The PDK used here is ASAP7 with modified .lib files: the timing, capacitance and power values were changed, while the .lef, .gds and wire RC files are unchanged. All results below are for the modified .lib, and differ from what the original PDK gives.

===== config.mk =====
export PLATFORM = asap7
export DESIGN_NAME = dmem_arbiter
export DESIGN_NICKNAME = d
export VERILOG_FILES = /design/src/rtl/dmem_arbiter.sv
export SDC_FILE = /design/constraint.sdc
export NUM_CORES = 1
export LEC_CHECK = 0
export ABC_CLOCK_PERIOD_IN_PS = 365
export BUFFER_PORTS_ARGS = -buffer_cell BUFx2_ASAP7_75t_R
export CORE_ASPECT_RATIO = 1.5
export CORE_UTILIZATION = 25
export CORNER = TC
export DETAILED_ROUTE_END_ITERATION = 10
export PLACE_DENSITY = 0.52
export SLEW_MARGIN = 20
export SYNTH_ARGS = -nofsm -noshare
export SYNTH_HDL_FRONTEND = slang
export SYNTH_SLANG_ARGS = --single-unit
export TC_NLDM_LIB_FILES = /design/modified/asap7sc7p5t_AO_RVT_TT_nldm_211120.lib /design/modified/asap7sc7p5t_INVBUF_RVT_TT_nldm_220122.lib /design/modified/asap7sc7p5t_OA_RVT_TT_nldm_211120.lib /design/modified/asap7sc7p5t_SIMPLE_RVT_TT_nldm_211120.lib /design/modified/asap7sc7p5t_SEQ_RVT_TT_nldm_220123.lib

===== constraint.sdc =====
# times in ps, capacitances in fF
create_clock -name i_clk -period 365 [get_ports i_clk]
set_input_delay 54.75 -clock i_clk [delete_from_list [all_inputs] [get_ports i_clk]]
set_output_delay 54.75 -clock i_clk [all_outputs]
set_load 1 [all_outputs]

===== src/rtl/dmem_arbiter.sv =====
// Single-port data-memory arbiter: CPU load/store vs. VGA frame reads, with a
// starvation bound in RUN and VGA-only access after halt. Optional macro: ARB_STATS_EN.
module dmem_arbiter #(
    parameter int ADDR_W       = 16,
    parameter int DATA_W       = 32,
    parameter int STARVE_LIMIT = 8
) (
    input  logic              i_clk,
    input  logic              i_rst_n,
    input  logic              i_stop,
    input  logic              i_cpu_req,
    input  logic              i_cpu_we,
    input  logic [ADDR_W-1:0] i_cpu_addr,
    input  logic [DATA_W-1:0] i_cpu_wdata,
    output logic              o_cpu_stall,
    output logic              o_cpu_rvalid,
    output logic [DATA_W-1:0] o_cpu_rdata,
    input  logic              i_vga_req,
    input  logic [ADDR_W-1:0] i_vga_addr,
    output logic              o_vga_gnt,
    output logic              o_vga_rvalid,
    output logic [DATA_W-1:0] o_vga_rdata,
    output logic              o_mem_en,
    output logic              o_mem_we,
    output logic [ADDR_W-1:0] o_mem_addr,
    output logic [DATA_W-1:0] o_mem_wdata,
    input  logic [DATA_W-1:0] i_mem_rdata,
    output logic              o_halted
`ifdef ARB_STATS_EN
    ,
    output logic [15:0]       o_stat_cpu_gnt,
    output logic [15:0]       o_stat_vga_gnt,
    output logic [15:0]       o_stat_cpu_stall
`endif
);

    typedef enum logic {
        ST_RUN  = 1'b0,
        ST_HALT = 1'b1
    } state_t;

    localparam logic [7:0] LIMIT = 8'(STARVE_LIMIT);

    state_t            r_state;
    state_t            w_state_next;
    logic [7:0]        r_starve_cnt;
    logic [7:0]        w_starve_next;
    logic              w_cpu_grant;
    logic              w_vga_grant;
    logic              w_cpu_stall;
    logic              r_cpu_rd;
    logic              r_vga_rd;
    logic [DATA_W-1:0] r_cpu_rdata;
    logic [DATA_W-1:0] r_vga_rdata;

    always_ff @(posedge i_clk or negedge i_rst_n) begin
        if (!i_rst_n) begin
            r_state <= ST_RUN;
        end else begin
            r_state <= w_state_next;
        end
    end

    // The stop cycle itself is still arbitrated with RUN rules.
    always_comb begin
        w_state_next = r_state;
        w_cpu_grant  = 1'b0;
        w_vga_grant  = 1'b0;
        w_cpu_stall  = 1'b0;
        case (r_state)
            ST_RUN: begin
                if (i_stop) begin
                    w_state_next = ST_HALT;
                end
                if ((r_starve_cnt == LIMIT) && i_vga_req) begin
                    w_vga_grant = 1'b1;
                end else if (i_cpu_req) begin
                    w_cpu_grant = 1'b1;
                end else begin
                    w_vga_grant = i_vga_req;
                end
                w_cpu_stall = i_cpu_req & ~w_cpu_grant;
            end
            ST_HALT: begin
                w_vga_grant = i_vga_req;
            end
            default: begin
                w_state_next = ST_RUN;
            end
        endcase
    end

    always_comb begin
        w_starve_next = r_starve_cnt;
        if ((r_state == ST_HALT) || w_vga_grant || !i_vga_req) begin
            w_starve_next = 8'd0;
        end else if (w_cpu_grant && (r_starve_cnt != LIMIT)) begin
            w_starve_next = r_starve_cnt + 8'd1;
        end
    end

    always_ff @(posedge i_clk or negedge i_rst_n) begin
        if (!i_rst_n) begin
            r_starve_cnt <= 8'd0;
            r_cpu_rd     <= 1'b0;
            r_vga_rd     <= 1'b0;
            r_cpu_rdata  <= '0;
            r_vga_rdata  <= '0;
        end else begin
            r_starve_cnt <= w_starve_next;
            r_cpu_rd     <= w_cpu_grant & ~i_cpu_we;
            r_vga_rd     <= w_vga_grant;
            if (r_cpu_rd) begin
                r_cpu_rdata <= i_mem_rdata;
            end
            if (r_vga_rd) begin
                r_vga_rdata <= i_mem_rdata;
            end
        end
    end

    // Handshake outputs are forced low while reset is asserted.
    assign o_cpu_stall  = i_rst_n & w_cpu_stall;
    assign o_vga_gnt    = i_rst_n & w_vga_grant;
    assign o_mem_en     = i_rst_n & (w_cpu_grant | w_vga_grant);
    assign o_mem_we     = i_rst_n & w_cpu_grant & i_cpu_we;
    assign o_mem_addr   = w_cpu_grant ? i_cpu_addr  : (w_vga_grant ? i_vga_addr : '0);
    assign o_mem_wdata  = w_cpu_grant ? i_cpu_wdata : '0;

    // Read data passes through in its valid cycle and is held afterwards.
    assign o_cpu_rvalid = r_cpu_rd;
    assign o_vga_rvalid = r_vga_rd;
    assign o_cpu_rdata  = r_cpu_rd ? i_mem_rdata : r_cpu_rdata;
    assign o_vga_rdata  = r_vga_rd ? i_mem_rdata : r_vga_rdata;
    assign o_halted     = (r_state == ST_HALT);

`ifdef ARB_STATS_EN
    logic [15:0] r_stat_cpu_gnt;
    logic [15:0] r_stat_vga_gnt;
    logic [15:0] r_stat_cpu_stall;

    always_ff @(posedge i_clk or negedge i_rst_n) begin
        if (!i_rst_n) begin
            r_stat_cpu_gnt   <= 16'd0;
            r_stat_vga_gnt   <= 16'd0;
            r_stat_cpu_stall <= 16'd0;
        end else begin
            if (w_cpu_grant && (r_stat_cpu_gnt != 16'hFFFF)) begin
                r_stat_cpu_gnt <= r_stat_cpu_gnt + 16'd1;
            end
            if (w_vga_grant && (r_stat_vga_gnt != 16'hFFFF)) begin
                r_stat_vga_gnt <= r_stat_vga_gnt + 16'd1;
            end
            if (w_cpu_stall && (r_stat_cpu_stall != 16'hFFFF)) begin
                r_stat_cpu_stall <= r_stat_cpu_stall + 16'd1;
            end
        end
    end

    assign o_stat_cpu_gnt   = r_stat_cpu_gnt;
    assign o_stat_vga_gnt   = r_stat_vga_gnt;
    assign o_stat_cpu_stall = r_stat_cpu_stall;
`endif

endmodule


===== asap7_excerpts/config.mk =====
# Excerpt of asap7/config.mk
# The design's config.mk overrides what is set with ?=.
export DONT_USE_CELLS          = *x1p*_ASAP7* *xp*_ASAP7*
export DONT_USE_CELLS          += SDF* ICG*
export PLACE_DENSITY ?= 0.60
export MIN_ROUTING_LAYER       ?= M2
export MIN_CLK_ROUTING_LAYER   ?= M4
export MAX_ROUTING_LAYER       ?= M7

===== asap7_excerpts/tech.lef =====
# Excerpt of asap7/lef/asap7_tech_1x_201209.lef
LAYER M2
  TYPE ROUTING ;
  DIRECTION HORIZONTAL ;
  WIDTH 0.018 ;
  PITCH 0.045 0.036 ;
END M2
LAYER M3
  TYPE ROUTING ;
  DIRECTION VERTICAL ;
  PITCH 0.036 ;
  WIDTH 0.018 ;
END M3
LAYER M4
  TYPE ROUTING ;
  DIRECTION HORIZONTAL ;
  PITCH 0.048 ;
  WIDTH 0.024 ;
END M4
LAYER M5
  TYPE ROUTING ;
  DIRECTION VERTICAL ;
  PITCH 0.048 ;
  WIDTH 0.024 ;
END M5
LAYER M6
  TYPE ROUTING ;
  DIRECTION HORIZONTAL ;
  PITCH 0.064 ;
  WIDTH 0.032 ;
END M6
LAYER M7
  TYPE ROUTING ;
  DIRECTION VERTICAL ;
  PITCH 0.064 ;
  WIDTH 0.032 ;
  TYPE ROUTING ;
  DIRECTION VERTICAL ;
END M7
# Excerpt of asap7/lef/asap7sc7p5t_28_R_1x_220121a.lef
SITE asap7sc7p5t
  CLASS CORE ;
  SIZE 0.054 BY 0.270 ;
END asap7sc7p5t

===== asap7_excerpts/setRC.tcl =====
# Excerpt of asap7/setRC.tcl
# kohm/um and fF/um, for estimates until the routed wires are extracted.
set_layer_rc -layer M2 -resistance 4.62311E-02 -capacitance 1.84542E-01
set_layer_rc -layer M3 -resistance 3.63251E-02 -capacitance 1.53955E-01
set_layer_rc -layer M4 -resistance 2.03083E-02 -capacitance 1.89434E-01
set_layer_rc -layer M5 -resistance 1.93005E-02 -capacitance 1.71593E-01
set_layer_rc -layer M6 -resistance 1.18619E-02 -capacitance 1.76146E-01
set_layer_rc -layer M7 -resistance 1.25311E-02 -capacitance 1.47030E-01
set_wire_rc -signal -resistance 3.23151E-02 -capacitance 1.73323E-01
set_wire_rc -clock -resistance 5.13971E-02 -capacitance 1.44549E-01

===== asap7_excerpts/modified/cells.lib =====
/* modified .lib (not the original values) */
/* An excerpt, not the whole library; the values are the modified ones that the flow read. Cells:
   for some kinds of gate, the type with the most total area after synthesis of the first run. It
   also covers part of the worst setup path after synthesis of the first run. Some of that path's
   arcs have their delay table, with only the index points near the path's slews and loads. Where
   several tables fit an arc's edges, the slowest sets its delay; tables that set no delay on this
   path are left out. Further tables are examples, with their first few index points only. Units and
   nominal conditions, the same in each file, are given once. Everything else is left out. */
/* /design/modified/asap7sc7p5t_AO_RVT_TT_nldm_211120.lib (modified) */
library (asap7sc7p5t_AO_RVT_TT_nldm_211120) {
  delay_model : table_lookup;
  capacitive_load_unit (1,ff);
  leakage_power_unit : "1pW";
  time_unit : "1ps";
  voltage_unit : "1V";
  nom_voltage : 0.7;
  lu_table_template (delay_template_7x7_x1) {
    variable_1 : input_net_transition;
    variable_2 : total_output_net_capacitance;
  }
  cell (AO32x1_ASAP7_75t_R) {
    area : 0.11664;
    leakage_power () {
      value : 113.001;
    }
    pin (Y) {
      direction : output;
      function : "(A1 * A2 * A3) + (B1 * B2)";
      timing () {
        related_pin : "B1";
        timing_sense : positive_unate;
        timing_type : combinational;
        when : "(A1 * A2 * !A3 * B2)";
        cell_fall (delay_template_7x7_x1) {
          index_1 ("10, 20");
          index_2 ("0.72, 1.44");
          values ( \
            "29.251, 32.7441", \
            "32.1384, 35.5415" \
          );
        }
      }
    }
    pin (A1) {
      direction : input;
      capacitance : 0.482303;
    }
    pin (A2) {
      direction : input;
      capacitance : 0.400197;
    }
    pin (A3) {
      direction : input;
      capacitance : 0.446714;
    }
    pin (B1) {
      direction : input;
      capacitance : 0.425329;
    }
    pin (B2) {
      direction : input;
      capacitance : 0.385088;
    }
  }
  cell (AOI21x1_ASAP7_75t_R) {
    area : 0.11664;
    pin (Y) {
      direction : output;
      function : "(!A1 * !B) + (!A2 * !B)";
      timing () {
        related_pin : "A2";
        timing_sense : negative_unate;
        timing_type : combinational;
        cell_fall (delay_template_7x7_x1) {
          index_1 ("10, 20, 40");
          index_2 ("2.88, 5.76");
          values ( \
            "15.1339, 23.2661", \
            "17.5238, 25.681", \
            "21.6144, 30.428" \
          );
        }
      }
    }
    pin (A1) {
      direction : input;
      capacitance : 1.06802;
    }
    pin (A2) {
      direction : input;
      capacitance : 0.924757;
    }
    pin (B) {
      direction : input;
      capacitance : 1.089;
    }
  }
}
/* /design/modified/asap7sc7p5t_INVBUF_RVT_TT_nldm_220122.lib (modified) */
library (asap7sc7p5t_INVBUF_RVT_TT_nldm_211120) {
  lu_table_template (delay_template_7x7_x1) {
    variable_1 : input_net_transition;
    variable_2 : total_output_net_capacitance;
  }
  cell (BUFx2_ASAP7_75t_R) {
    area : 0.0729;
    leakage_power () {
      value : 118.691;
    }
    pin (Y) {
      direction : output;
      function : "A";
      timing () {
        related_pin : "A";
        timing_sense : positive_unate;
        timing_type : combinational;
        cell_fall (delay_template_7x7_x1) {
          index_1 ("10, 20");
          index_2 ("1.44, 2.88");
          values ( \
            "25.3944, 29.2631", \
            "30.0312, 33.7921" \
          );
        }
      }
    }
    pin (A) {
      direction : input;
      capacitance : 0.65182;
    }
  }
  cell (INVx1_ASAP7_75t_R) {
    area : 0.04374;
    leakage_power () {
      value : 47.5777;
    }
    pin (Y) {
      direction : output;
      function : "!A";
      timing () {
        related_pin : "A";
        timing_sense : negative_unate;
        timing_type : combinational;
        cell_rise (delay_template_7x7_x1) {
          index_1 ("5, 10");
          index_2 ("0.72, 1.44, 2.88");
          values ( \
            "6.07829, 8.6603, 13.7064", \
            "7.65544, 10.222, 15.2354" \
          );
        }
      }
    }
    pin (A) {
      direction : input;
      capacitance : 0.77491;
    }
  }
}
/* /design/modified/asap7sc7p5t_OA_RVT_TT_nldm_211120.lib (modified) */
library (asap7sc7p5t_OA_RVT_TT_nldm_211120) {
  lu_table_template (delay_template_7x7_x1) {
    variable_1 : input_net_transition;
    variable_2 : total_output_net_capacitance;
  }
  power_lut_template (power_template_7x7_x1) {
    variable_1 : input_transition_time;
    variable_2 : total_output_net_capacitance;
  }
  cell (OA21x2_ASAP7_75t_R) {
    area : 0.10206;
    leakage_power () {
      value : 124.475;
    }
    pin (Y) {
      direction : output;
      function : "(A1 * B) + (A2 * B)";
      timing () {
        related_pin : "A1";
        timing_sense : positive_unate;
        timing_type : combinational;
        cell_rise (delay_template_7x7_x1) {
          index_1 ("5, 10");
          index_2 ("1.44, 2.88, 5.76");
          values ( \
            "21.2452, 24.9598, 31.4071", \
            "22.7771, 26.4892, 32.9284" \
          );
        }
      }
      internal_power () {
        related_pin : "B";
        when : "(!A1 * A2)";
        rise_power (power_template_7x7_x1) {
          index_1 ("5, 10");
          index_2 ("1.44, 2.88, 5.76");
          values ( \
            "0.185363, 0.19432, 0.203408", \
            "0.181411, 0.190098, 0.199419" \
          );
        }
      }
    }
    pin (A1) {
      direction : input;
      capacitance : 0.54359;
    }
    pin (A2) {
      direction : input;
      capacitance : 0.573193;
    }
    pin (B) {
      direction : input;
      capacitance : 0.561201;
    }
  }
}
/* /design/modified/asap7sc7p5t_SIMPLE_RVT_TT_nldm_211120.lib (modified) */
library (asap7sc7p5t_SIMPLE_RVT_TT_nldm_211120) {
  lu_table_template (delay_template_7x7_x1) {
    variable_1 : input_net_transition;
    variable_2 : total_output_net_capacitance;
  }
  power_lut_template (power_template_7x7_x1) {
    variable_1 : input_transition_time;
    variable_2 : total_output_net_capacitance;
  }
  cell (AND2x2_ASAP7_75t_R) {
    area : 0.08748;
    leakage_power () {
      value : 100.357;
    }
    pin (Y) {
      direction : output;
      function : "(A * B)";
    }
    pin (A) {
      direction : input;
      capacitance : 0.526825;
    }
    pin (B) {
      direction : input;
      capacitance : 0.573691;
    }
  }
  cell (AND4x2_ASAP7_75t_R) {
    area : 0.11664;
    pin (Y) {
      direction : output;
      function : "(A * B * C * D)";
      timing () {
        related_pin : "C";
        timing_sense : positive_unate;
        timing_type : combinational;
        cell_rise (delay_template_7x7_x1) {
          index_1 ("20, 40, 80");
          index_2 ("1.44, 2.88");
          values ( \
            "55.9008, 62.8187", \
            "61.0366, 67.9411", \
            "69.5351, 76.6434" \
          );
        }
      }
    }
    pin (A) {
      direction : input;
      capacitance : 0.647571;
    }
    pin (B) {
      direction : input;
      capacitance : 0.600759;
    }
    pin (C) {
      direction : input;
      capacitance : 0.598064;
    }
    pin (D) {
      direction : input;
      capacitance : 0.616739;
    }
  }
  cell (AND5x2_ASAP7_75t_R) {
    area : 0.2916;
    pin (Y) {
      direction : output;
      function : "(A * B * C * D * E)";
      timing () {
        related_pin : "E";
        timing_sense : positive_unate;
        timing_type : combinational;
        cell_rise (delay_template_7x7_x1) {
          index_1 ("20, 40, 80");
          index_2 ("5.76, 11.52");
          values ( \
            "76.9548, 96.1182", \
            "81.3697, 100.522", \
            "87.8107, 107.164" \
          );
        }
      }
    }
    pin (A) {
      direction : input;
      capacitance : 1.08718;
    }
    pin (B) {
      direction : input;
      capacitance : 1.03438;
    }
    pin (C) {
      direction : input;
      capacitance : 1.06582;
    }
    pin (D) {
      direction : input;
      capacitance : 1.0329;
    }
    pin (E) {
      direction : input;
      capacitance : 1.01908;
    }
  }
  cell (NAND2x1_ASAP7_75t_R) {
    area : 0.08748;
    leakage_power () {
      value : 69.339;
    }
    pin (Y) {
      direction : output;
      function : "(!A) + (!B)";
      timing () {
        related_pin : "A";
        timing_sense : negative_unate;
        timing_type : combinational;
        cell_rise (delay_template_7x7_x1) {
          index_1 ("5, 10");
          index_2 ("0.72, 1.44, 2.88");
          values ( \
            "10.4809, 13.4747, 19.314", \
            "12.2134, 15.3055, 21.1254" \
          );
        }
      }
      internal_power () {
        related_pin : "B";
        rise_power (power_template_7x7_x1) {
          index_1 ("5, 10");
          index_2 ("0.72, 1.44");
          values ( \
            "0.236552, 0.245962", \
            "0.227246, 0.234618" \
          );
        }
      }
    }
    pin (A) {
      direction : input;
      capacitance : 1.36645;
    }
    pin (B) {
      direction : input;
      capacitance : 1.36666;
    }
  }
  cell (NOR2x1_ASAP7_75t_R) {
    area : 0.08748;
    leakage_power () {
      value : 103.399;
    }
    pin (Y) {
      direction : output;
      function : "(!A * !B)";
      timing () {
        related_pin : "A";
        timing_sense : negative_unate;
        timing_type : combinational;
        cell_rise (delay_template_7x7_x1) {
          index_1 ("5, 10");
          index_2 ("0.72, 1.44, 2.88");
          values ( \
            "7.78677, 10.1407, 14.778", \
            "9.04829, 11.4208, 16.0822" \
          );
        }
      }
    }
    pin (A) {
      direction : input;
      capacitance : 1.0314;
    }
    pin (B) {
      direction : input;
      capacitance : 1.0477;
    }
  }
  cell (OR2x2_ASAP7_75t_R) {
    area : 0.08748;
    leakage_power () {
      value : 153.19;
    }
    pin (Y) {
      direction : output;
      function : "(A) + (B)";
      timing () {
        related_pin : "A";
        timing_sense : positive_unate;
        timing_type : combinational;
        cell_rise (delay_template_7x7_x1) {
          index_1 ("5, 10, 20");
          index_2 ("1.44, 2.88, 5.76");
          values ( \
            "17.1949, 20.3303, 25.939", \
            "18.8344, 21.9846, 27.596", \
            "21.9639, 25.0734, 30.6825" \
          );
        }
      }
    }
    pin (A) {
      direction : input;
      capacitance : 0.53712;
    }
    pin (B) {
      direction : input;
      capacitance : 0.55201;
    }
  }
  cell (TIEHIx1_ASAP7_75t_R) {
    area : 0.04374;
    leakage_power () {
      value : 0.911906;
    }
    pin (H) {
      direction : output;
      function : "1";
    }
  }
  cell (XOR2x2_ASAP7_75t_R) {
    area : 0.16038;
    leakage_power () {
      value : 145.97;
    }
    pin (Y) {
      direction : output;
      function : "(A * !B) + (!A * B)";
      timing () {
        related_pin : "A";
        timing_sense : positive_unate;
        timing_type : combinational;
        when : "!B";
        cell_rise (delay_template_7x7_x1) {
          index_1 ("5, 10");
          index_2 ("1.44, 2.88, 5.76");
          values ( \
            "23.9652, 28.0296, 34.9953", \
            "25.2202, 29.2818, 36.2474" \
          );
        }
      }
    }
    pin (A) {
      direction : input;
      capacitance : 1.07738;
    }
    pin (B) {
      direction : input;
      capacitance : 1.13728;
    }
  }
}
/* /design/modified/asap7sc7p5t_SEQ_RVT_TT_nldm_220123.lib (modified) */
library (asap7sc7p5t_SEQ_RVT_TT_nldm_220123) {
  lu_table_template (delay_template_7x7) {
    variable_1 : input_net_transition;
    variable_2 : total_output_net_capacitance;
  }
  power_lut_template (passive_power_template_7x1) {
    variable_1 : input_transition_time;
  }
  cell (DFFASRHQNx1_ASAP7_75t_R) {
    area : 0.37908;
    leakage_power () {
      value : 328.953;
    }
    pin (QN) {
      direction : output;
      function : "IQN";
      timing () {
        related_pin : "CLK";
        timing_sense : non_unate;
        timing_type : rising_edge;
        cell_rise (delay_template_7x7) {
          index_1 ("5, 10");
          index_2 ("2.88, 5.76");
          values ( \
            "65.0016, 79.1087", \
            "66.7304, 80.8384" \
          );
        }
      }
    }
    pin (CLK) {
      direction : input;
      capacitance : 0.449012;
      internal_power () {
        when : "(!D * !RESETN * !SETN * !QN)";
        rise_power (passive_power_template_7x1) {
          index_1 ("5, 10, 20");
          values ( \
            "0.216281, 0.213927, 0.209975" \
          );
        }
      }
    }
    pin (D) {
      direction : input;
      capacitance : 0.544829;
    }
    pin (RESETN) {
      direction : input;
      capacitance : 0.717596;
    }
    pin (SETN) {
      direction : input;
      capacitance : 1.04707;
    }
    ff (IQN,IQNN) {
      clear : "!SETN";
      clocked_on : "CLK";
      next_state : "!D";
      preset : "!RESETN";
    }
  }
}

Results with the modified .lib:
======== Cells and area after synthesis of the first run, for the excerpt's cell types ========
instances and area
  cell type                     number  area of all instances (um2)
  DFFASRHQNx1                   75      28.431
  OA21x2                        64      6.532
  NAND2x1                       70      6.124
  AND2x2                        38      3.324
  BUFx2                         34      2.479
  AO32x1                        16      1.866
  XOR2x2                        2       0.321
  AND5x2                        1       0.292
  OR2x2                         3       0.262
  AND4x2                        2       0.233
  INVx1                         5       0.219
  AOI21x1                       1       0.117
  NOR2x1                        1       0.087
  TIEHIx1                       1       0.044
  types not in the excerpt (7)  17      1.793
  total                         330     52.124

======== Worst setup path after synthesis of the first run, arc by arc ========
OpenSTA, ideal clock, no wires.
launch
  path kind ............................... register to output
  clock arrival at the launching flip-flop .. 0.0 ps
arcs
  cell type    timing arc  edges         input slew (ps)  load (fF)  arc delay (ps)  output arrival (ps)
  DFFASRHQNx1  CLK to QN   rise to rise  0.0              4.29       70.2            70.2
  AND4x2       C to Y      rise to rise  51.0             1.02       61.3            131.5
  AND5x2       E to Y      rise to rise  22.4             3.09       68.6            200.1
  AOI21x1      A2 to Y     rise to fall  35.3             4.89       26.7            226.8
  BUFx6f       A to Y      fall to fall  37.4             4.86       35.4            262.2
  AO32x1       B1 to Y     fall to fall  14.1             0.65       30.1            292.3
  BUFx2        A to Y      fall to fall  11.5             1.00       24.9            317.2
at the end point
  arrival time ............................ 317.2 ps
  required time ........................... 310.2 ps
  setup slack ............................. -7.0 ps

Results with the modified .lib:
==> run metrics, run 1 <==
number of CTS-inserted buffers 9; crit path max fanout 8; Routed Wire Length about 1700 um; largest net degree at the start of global routing 60; CTS tree done; Leak Pwr 67.54 nW; M4 WL 199 um; num rows 65; Synth area leader DFFASRHQNx1; H-tree depth 3; P&R area growth vs syn 66.02%; DRT M2 WL 530 um; Core Util, Final 42.08%; startpoint types flip-flop; sequential cell area between 20 and 30 sq um; fill count 989; Reg-to-Reg End r_starve_cnt[7]; Unique masters post-synth 21; Tot GR Track Use 7.354%; Final Critical Period 459.5 ps; multi-input logic area 22.67 sq um; Pre-Repair DR Iteration Count 4; R2R cell count 6; Seq/Total Area, Yosys a little over half; DRT antenna net count 0; Max Clock Freq 2.176 GHz; clk_skew 8.031 ps; HP Start i_cpu_we; Hold Crit Endpoint o_cpu_rvalid; DIE AREA 271.4 sq um; FFs w/ async S/R, synth between 90% and 100%; yosys warns 1; HPWL Detailed 1182 um; flop2flop setup slack around 57 ps; CP arrival 405 ps; core area 205.7 sq um; CTS sink count 75; DIE HEIGHT around 20 um; final setup vio count 84; total congestion overflow 0; most area-consuming cells after synthesis DFFASRHQNx1 (55%), OA21x2 (13%), NAND2x1 (12%), AND2x2 (6.4%), BUFx2 (4.8%); Die Width 13.79 um; Residual DRC 0; outcome complete, but fails checks; Max Slew Vio Count 0; Hold Path Depth 3; r2r startpoint r_starve_cnt[1]; Synth top cells by count DFFASRHQNx1 (75), NAND2x1 (70), OA21x2 (64), AND2x2 (38), BUFx2 (34); placed insts 729; worst slew pin tran 128.1 ps; final net count 780; M3 wire length approximately 880 um; Ports around 220; syn avg cell area 0.1579 sq um; period utilization 125.9%; RSZ-0062 raised after global routing yes; Clk Latency, worst-skew pair approximately 86 ps; Crit. End Element primary output; power per cell area approximately 5400 mW/mm^2; Mapped Cells 330; Clock Tree Root BUFx4; ratio of cells with drive above 1 in the final layout 67.79%; CP required about 310 ps; WHS 4.542 ps; DR vias/cell 5.720; final hold vios 0; Tightest Hold Check Type in -> reg; first-pass GRT wire length 2499 um; routed length per instance around 2.1 um; maximum vdd ir drop 0.001675 V; Worst slew margin 59.97%; top-area cell type share of the netlist area 54.55%; Place WS -8.225 ps; critical setup path kind reg -> out; CTS clock-pin slew for the worst setup and hold paths 30 ps; Via Count about 4.7k; count leader, synth DFFASRHQNx1; setup TNS -4806 ps; antenna cell count 0; post-route non-filler standard cell count 813; DR iter-0 viols 105; synthesized area 52.12 sq um; CTS max path bufs 2; Synth Register Bits between 70 and 80; Initial Util approximately a quarter; PnR worst setup slack -94.51 ps; violated checks setup timing; vias in the first global route 4764; top sig layer M5; IO Port Bufs 220; max_cap viols 0; predominant post-synthesis flop cell DFFASRHQNx1; GPL Wtd Cong 0.6484
-- flip-flops by register name, indices dropped and copies added (netlist names) --
name          count
r_cpu_rdata      32
r_vga_rdata      32
r_starve_cnt      8
o_cpu_rvalid      1
o_halted          1
o_vga_rvalid      1
-- cells by family after synthesis --
kind of cell	count (synthesis)	share of synthesized area, %
AND/OR/NAND/NOR	126	21.79
AO/OA/AOI/OAI	83	16.78
flip-flops	75	54.55
buffers and inverters	43	6.182
XOR/XNOR	2	0.6154
other	1	0.08392
-- placed cells by master (no fill, tap or decap) --
| cell | count |
|---|---|
| AND2x2 | 36 |
| AND2x4 | 2 |
| AND3x1 | 7 |
| AND4x2 | 2 |
| AND5x2 | 1 |
| AO32x1 | 16 |
| AOI21x1 | 1 |
| BUFx12f | 8 |
| BUFx16f | 3 |
| BUFx2 | 185 |
| BUFx3 | 87 |
| BUFx4 | 9 |
| BUFx4f | 3 |
| BUFx6f | 16 |
| DFFASRHQNx1 | 75 |
| INVx1 | 5 |
| INVx2 | 3 |
| INVx4 | 1 |
| INVx6 | 1 |
| NAND2x1 | 36 |
| NAND2x2 | 34 |
| NOR2x1 | 1 |
| OA21x2 | 64 |
| OAI21x1 | 2 |
| OR2x2 | 4 |
| OR2x6 | 1 |
| OR3x1 | 2 |
| OR5x2 | 1 |
| TIEHIx1 | 75 |
| XOR2x2 | 2 |
-- worst max path at each step --
stage / from / end / slack (ps) / depth (start not counted)
2_1_floorplan: r_starve_cnt[0] / o_mem_addr[10] / 2 / 6
3_3_place_gp: r_starve_cnt[7] / o_mem_wdata[22] / -2 / 6
3_5_place_dp: r_starve_cnt[0] / o_mem_wdata[22] / -8 / 6
4_1_cts: r_starve_cnt[7] / o_mem_wdata[14] / -97 / 6
5_1_grt: r_starve_cnt[0] / o_mem_wdata[16] / -109 / 6
6_report: r_starve_cnt[1] / o_mem_addr[15] / -95 / 6
-- worst max-delay path: stages (launching register included) --
cell	delay, ps
DFFASRHQNx1	65
AND4x2	57
AND5x2	54
AOI21x1	34
BUFx6f	42
AO32x1	38
BUFx3	27
-- layout make-up --
type / instances / area share, %
flip-flops and latches: 75 / 32.86
repair buffers: 300 / 30.48
multi-input cells: 212 / 26.20
well taps: 130 / 4.381
tie cells: 75 / 3.791
clock buffers: 11 / 1.601
clock inverters: 5 / 0.4381
inverters: 5 / 0.2527
-- where the power goes --
part	switching (mW)	internal (mW)	total, mW
combinational	0.0591	0.0722	0.131
clock	0.0930	0.0587	0.152
sequential	0.0163	0.164	0.180
-- metrics by stage --
step / instance area (sq um) / power, mW
after floorplan: 55.36 / 0.2360
after global placement: 73.57 / 0.2828
after detailed placement: 73.57 / 0.2839
after CTS: 83.50 / 0.4574
after global routing: 86.53 / 0.4822
final: 86.53 / 0.4633
-- what timing repair did --
item                                    4_1_cts  5_1_grt
pin swaps                                    27       32
gates resized for setup                     109       66
endpoints found under the setup margin      109      113
gates cloned                                 12        5
setup buffers                                 9        9
hold buffers                                 36        0
hold endpoints to repair                     79        0
-- layer usage --
metal / track usage, % / vias up
M1: - / 1705
M2: 12.71 / 2495
M3: 16.05 / 351
M4: 3.870 / 99
M5: 3.202 / 0
M6: 0 / 0
M7: 0 / -
Note: power is estimated with default switching activity, not from simulation.
==> run 2: changes to the inputs <==
--- a/config.mk
+++ b/config.mk
@@ -12,6 +12,7 @@
 export CORNER = TC
 export DETAILED_ROUTE_END_ITERATION = 10
 export PLACE_DENSITY = 0.52
+export REMOVE_ABC_BUFFERS = 1
 export SLEW_MARGIN = 20
 export SYNTH_ARGS = -nofsm -noshare
 export SYNTH_HDL_FRONTEND = slang
Results with the modified .lib:
==> run metrics, run 2 (same netlist as run 1, synthesis figures left out) <==
outcome complete, but fails checks; violated checks setup timing; startpoint types flip-flop; CP cell instances AND4x2 > AND5x2 > AOI21x1 > BUFx6f > AND2x2 > BUFx2; clk_skew 5.325 ps (-2.707 ps); R2R cell count 6 (unchanged); worst slew pin tran 150.6 ps (+22.52 ps); Place WS -0.5352 ps (+7.690 ps); post-route non-filler standard cell count 808 (-0.62%); Core Util, Final 42.41% (+0.33 points); DIE AREA 271.4 sq um (unchanged); sequential cell area 28.43 sq um (unchanged); setup TNS -4971 ps (-164.8 ps); PnR worst setup slack -94.49 ps (+0.01220 ps); RSZ-0062 raised after global routing yes; Leak Pwr 67.93 nW (+0.57%); CTS sink count 75 (unchanged); DR iter-0 viols 77 (-27%); H-tree depth 3 (unchanged); CTS clock-pin slew for the worst setup and hold paths 30 ps (about the same); Crit-path slowest cell AND5x2; DR vias/cell 5.651 (-1.2%); HPWL Detailed 1099 um (-7.1%); critical path's largest stage delay 66 ps (about the same); multi-input logic area 22.99 sq um (+1.4%); Residual DRC 0 (unchanged); Ports 221 (unchanged); Crit. End Element primary output; P&R area growth vs syn 67.33%; routed length per instance 2.052 um (-2.3%); vias in the first global route 4584 (-3.8%); core area 205.7 sq um (unchanged); dpl cell area 73.89 sq um (+0.44%); CP required 310 ps (about the same); Hold Path Depth 3 (unchanged); Max Clock Freq 2.176 GHz (about the same); WHS 12.26 ps (+7.717 ps); Initial Util 25.35% (unchanged); DIE HEIGHT 19.68 um (unchanged); HP Start i_stop; Clk Latency, worst-skew pair 85 ps (about the same); num rows 65 (unchanged); CTS tree done; CP arrival 405 ps (about the same); GPL Wtd Cong 0.5669 (-13%); CTS max path bufs 2 (unchanged); critical setup path kind reg -> out; most common cell after layout, fill and taps aside BUFx2; Hold Crit Endpoint o_halted; Pre-Repair DR Iteration Count 3 (-1); Routed Wire Length 1658 um (-2.9%); Tot GR Track Use 7.106% (-0.25 points); number of CTS-inserted buffers 9 (unchanged); DRT antenna net count 0 (unchanged); maximum vdd ir drop 0.001733 V (+3.4%); Worst slew margin 52.94% (-7.0 points); antenna cell count 0 (unchanged); leading cell types in the layout, fill and taps excluded BUFx2 (171), BUFx3 (100), DFFASRHQNx1 (75), TIEHIx1 (75), OA21x2 (64); design area 87.22 sq um (+0.79%); Largest regs r_cpu_rdata x32, r_vga_rdata x32, r_starve_cnt x8; ratio of cells with drive above 1 in the final layout 69.03% (+1.2 points); Reg-to-Reg End r_starve_cnt[7]; largest net degree at the start of global routing 39 (-35%); max_cap viols 0 (unchanged); fill count 1001 (+1.2%); Via Count 4566 (-1.8%); IO Port Bufs 220 (unchanged); total congestion overflow 0 (unchanged); power per cell area 5672 mW/mm^2 (+5.9%); final setup vio count 102 (+21%); Final Critical Period 459.5 ps (-0.01220 ps); final net count 775 (-0.64%); crit path max fanout 16 (+8); first-pass GRT wire length 2424 um (-3.0%); Final Total Pwr 0.4947 mW (+6.8%); final hold vios 0 (unchanged); Clock Tree Root BUFx4; Die Width 13.79 um (unchanged); period utilization 125.9% (about the same); Tightest Hold Check Type in -> reg; flop2flop setup slack 54 ps (-3 ps); placed insts 730 (+0.14%); Max Slew Vio Count 0 (unchanged); r2r startpoint r_starve_cnt[7]
==> run 2: final cells by class <==
type                            instances  share of cell area (%)
Clock buffer                           13                   2.324
Clock inverter                          3                  0.2508
Inverter                                5                  0.3176
Multi-Input combinational cell        211                   26.36
Sequential cell                        75                   32.60
Tap cell                              130                   4.346
Tie cell                               75                   3.761
Timing Repair Buffer                  296                   30.04
==> run 2: layer usage <==
metal / track usage, % / up-vias / wire length (um)
M7: 0 / - / 0
M6: 0 / 0 / 0
M5: 3.882 / 0 / 118
M4: 2.305 / 125 / 150
M3: 14.87 / 325 / 828
M2: 13.68 / 2422 / 561
M1: - / 1694 / -
==> run 2: repair_timing <==
item | CTS | global route
pin swaps | 17 | 49
gates cloned | 10 | 7
setup buffers | 7 | 7
hold buffers | 33 | 1
resized for setup | 92 | 88
hold endpoints to repair | 65 | 1
setup endpoints to repair | 91 | 115
==> run 2: worst max path at each step <==
stage | start | end | slack, ps | cells after the start
final | r_starve_cnt[7] | o_mem_wdata[21] | -94 | 6
after global routing | r_starve_cnt[7] | o_mem_wdata[3] | -112 | 6
after CTS | r_starve_cnt[7] | o_mem_wdata[5] | -98 | 6
after detailed placement | r_starve_cnt[7] | o_mem_wdata[5] | -0.5 | 6
after global placement | r_starve_cnt[7] | o_mem_wdata[21] | 4 | 6
after floorplan | o_cpu_rvalid | o_cpu_rdata[27] | -110 | 3
==> run 2: critical path: cells and delay by family, from the launching register on <==
family | cells | cell delay (ps)
AOI/OAI and AO/OA | 1 | 26
DFF | 1 | 66
and+or+nand+nor | 3 | 159
buffers and inverters | 2 | 65
==> run 2: power by group <==
group / switching, mW / total (mW) / internal [mW]
clock network: 0.0961 / 0.180 / 0.0837
registers: 0.0177 / 0.182 / 0.164
logic: 0.0586 / 0.133 / 0.0744
total: 0.172 / 0.495 / 0.322
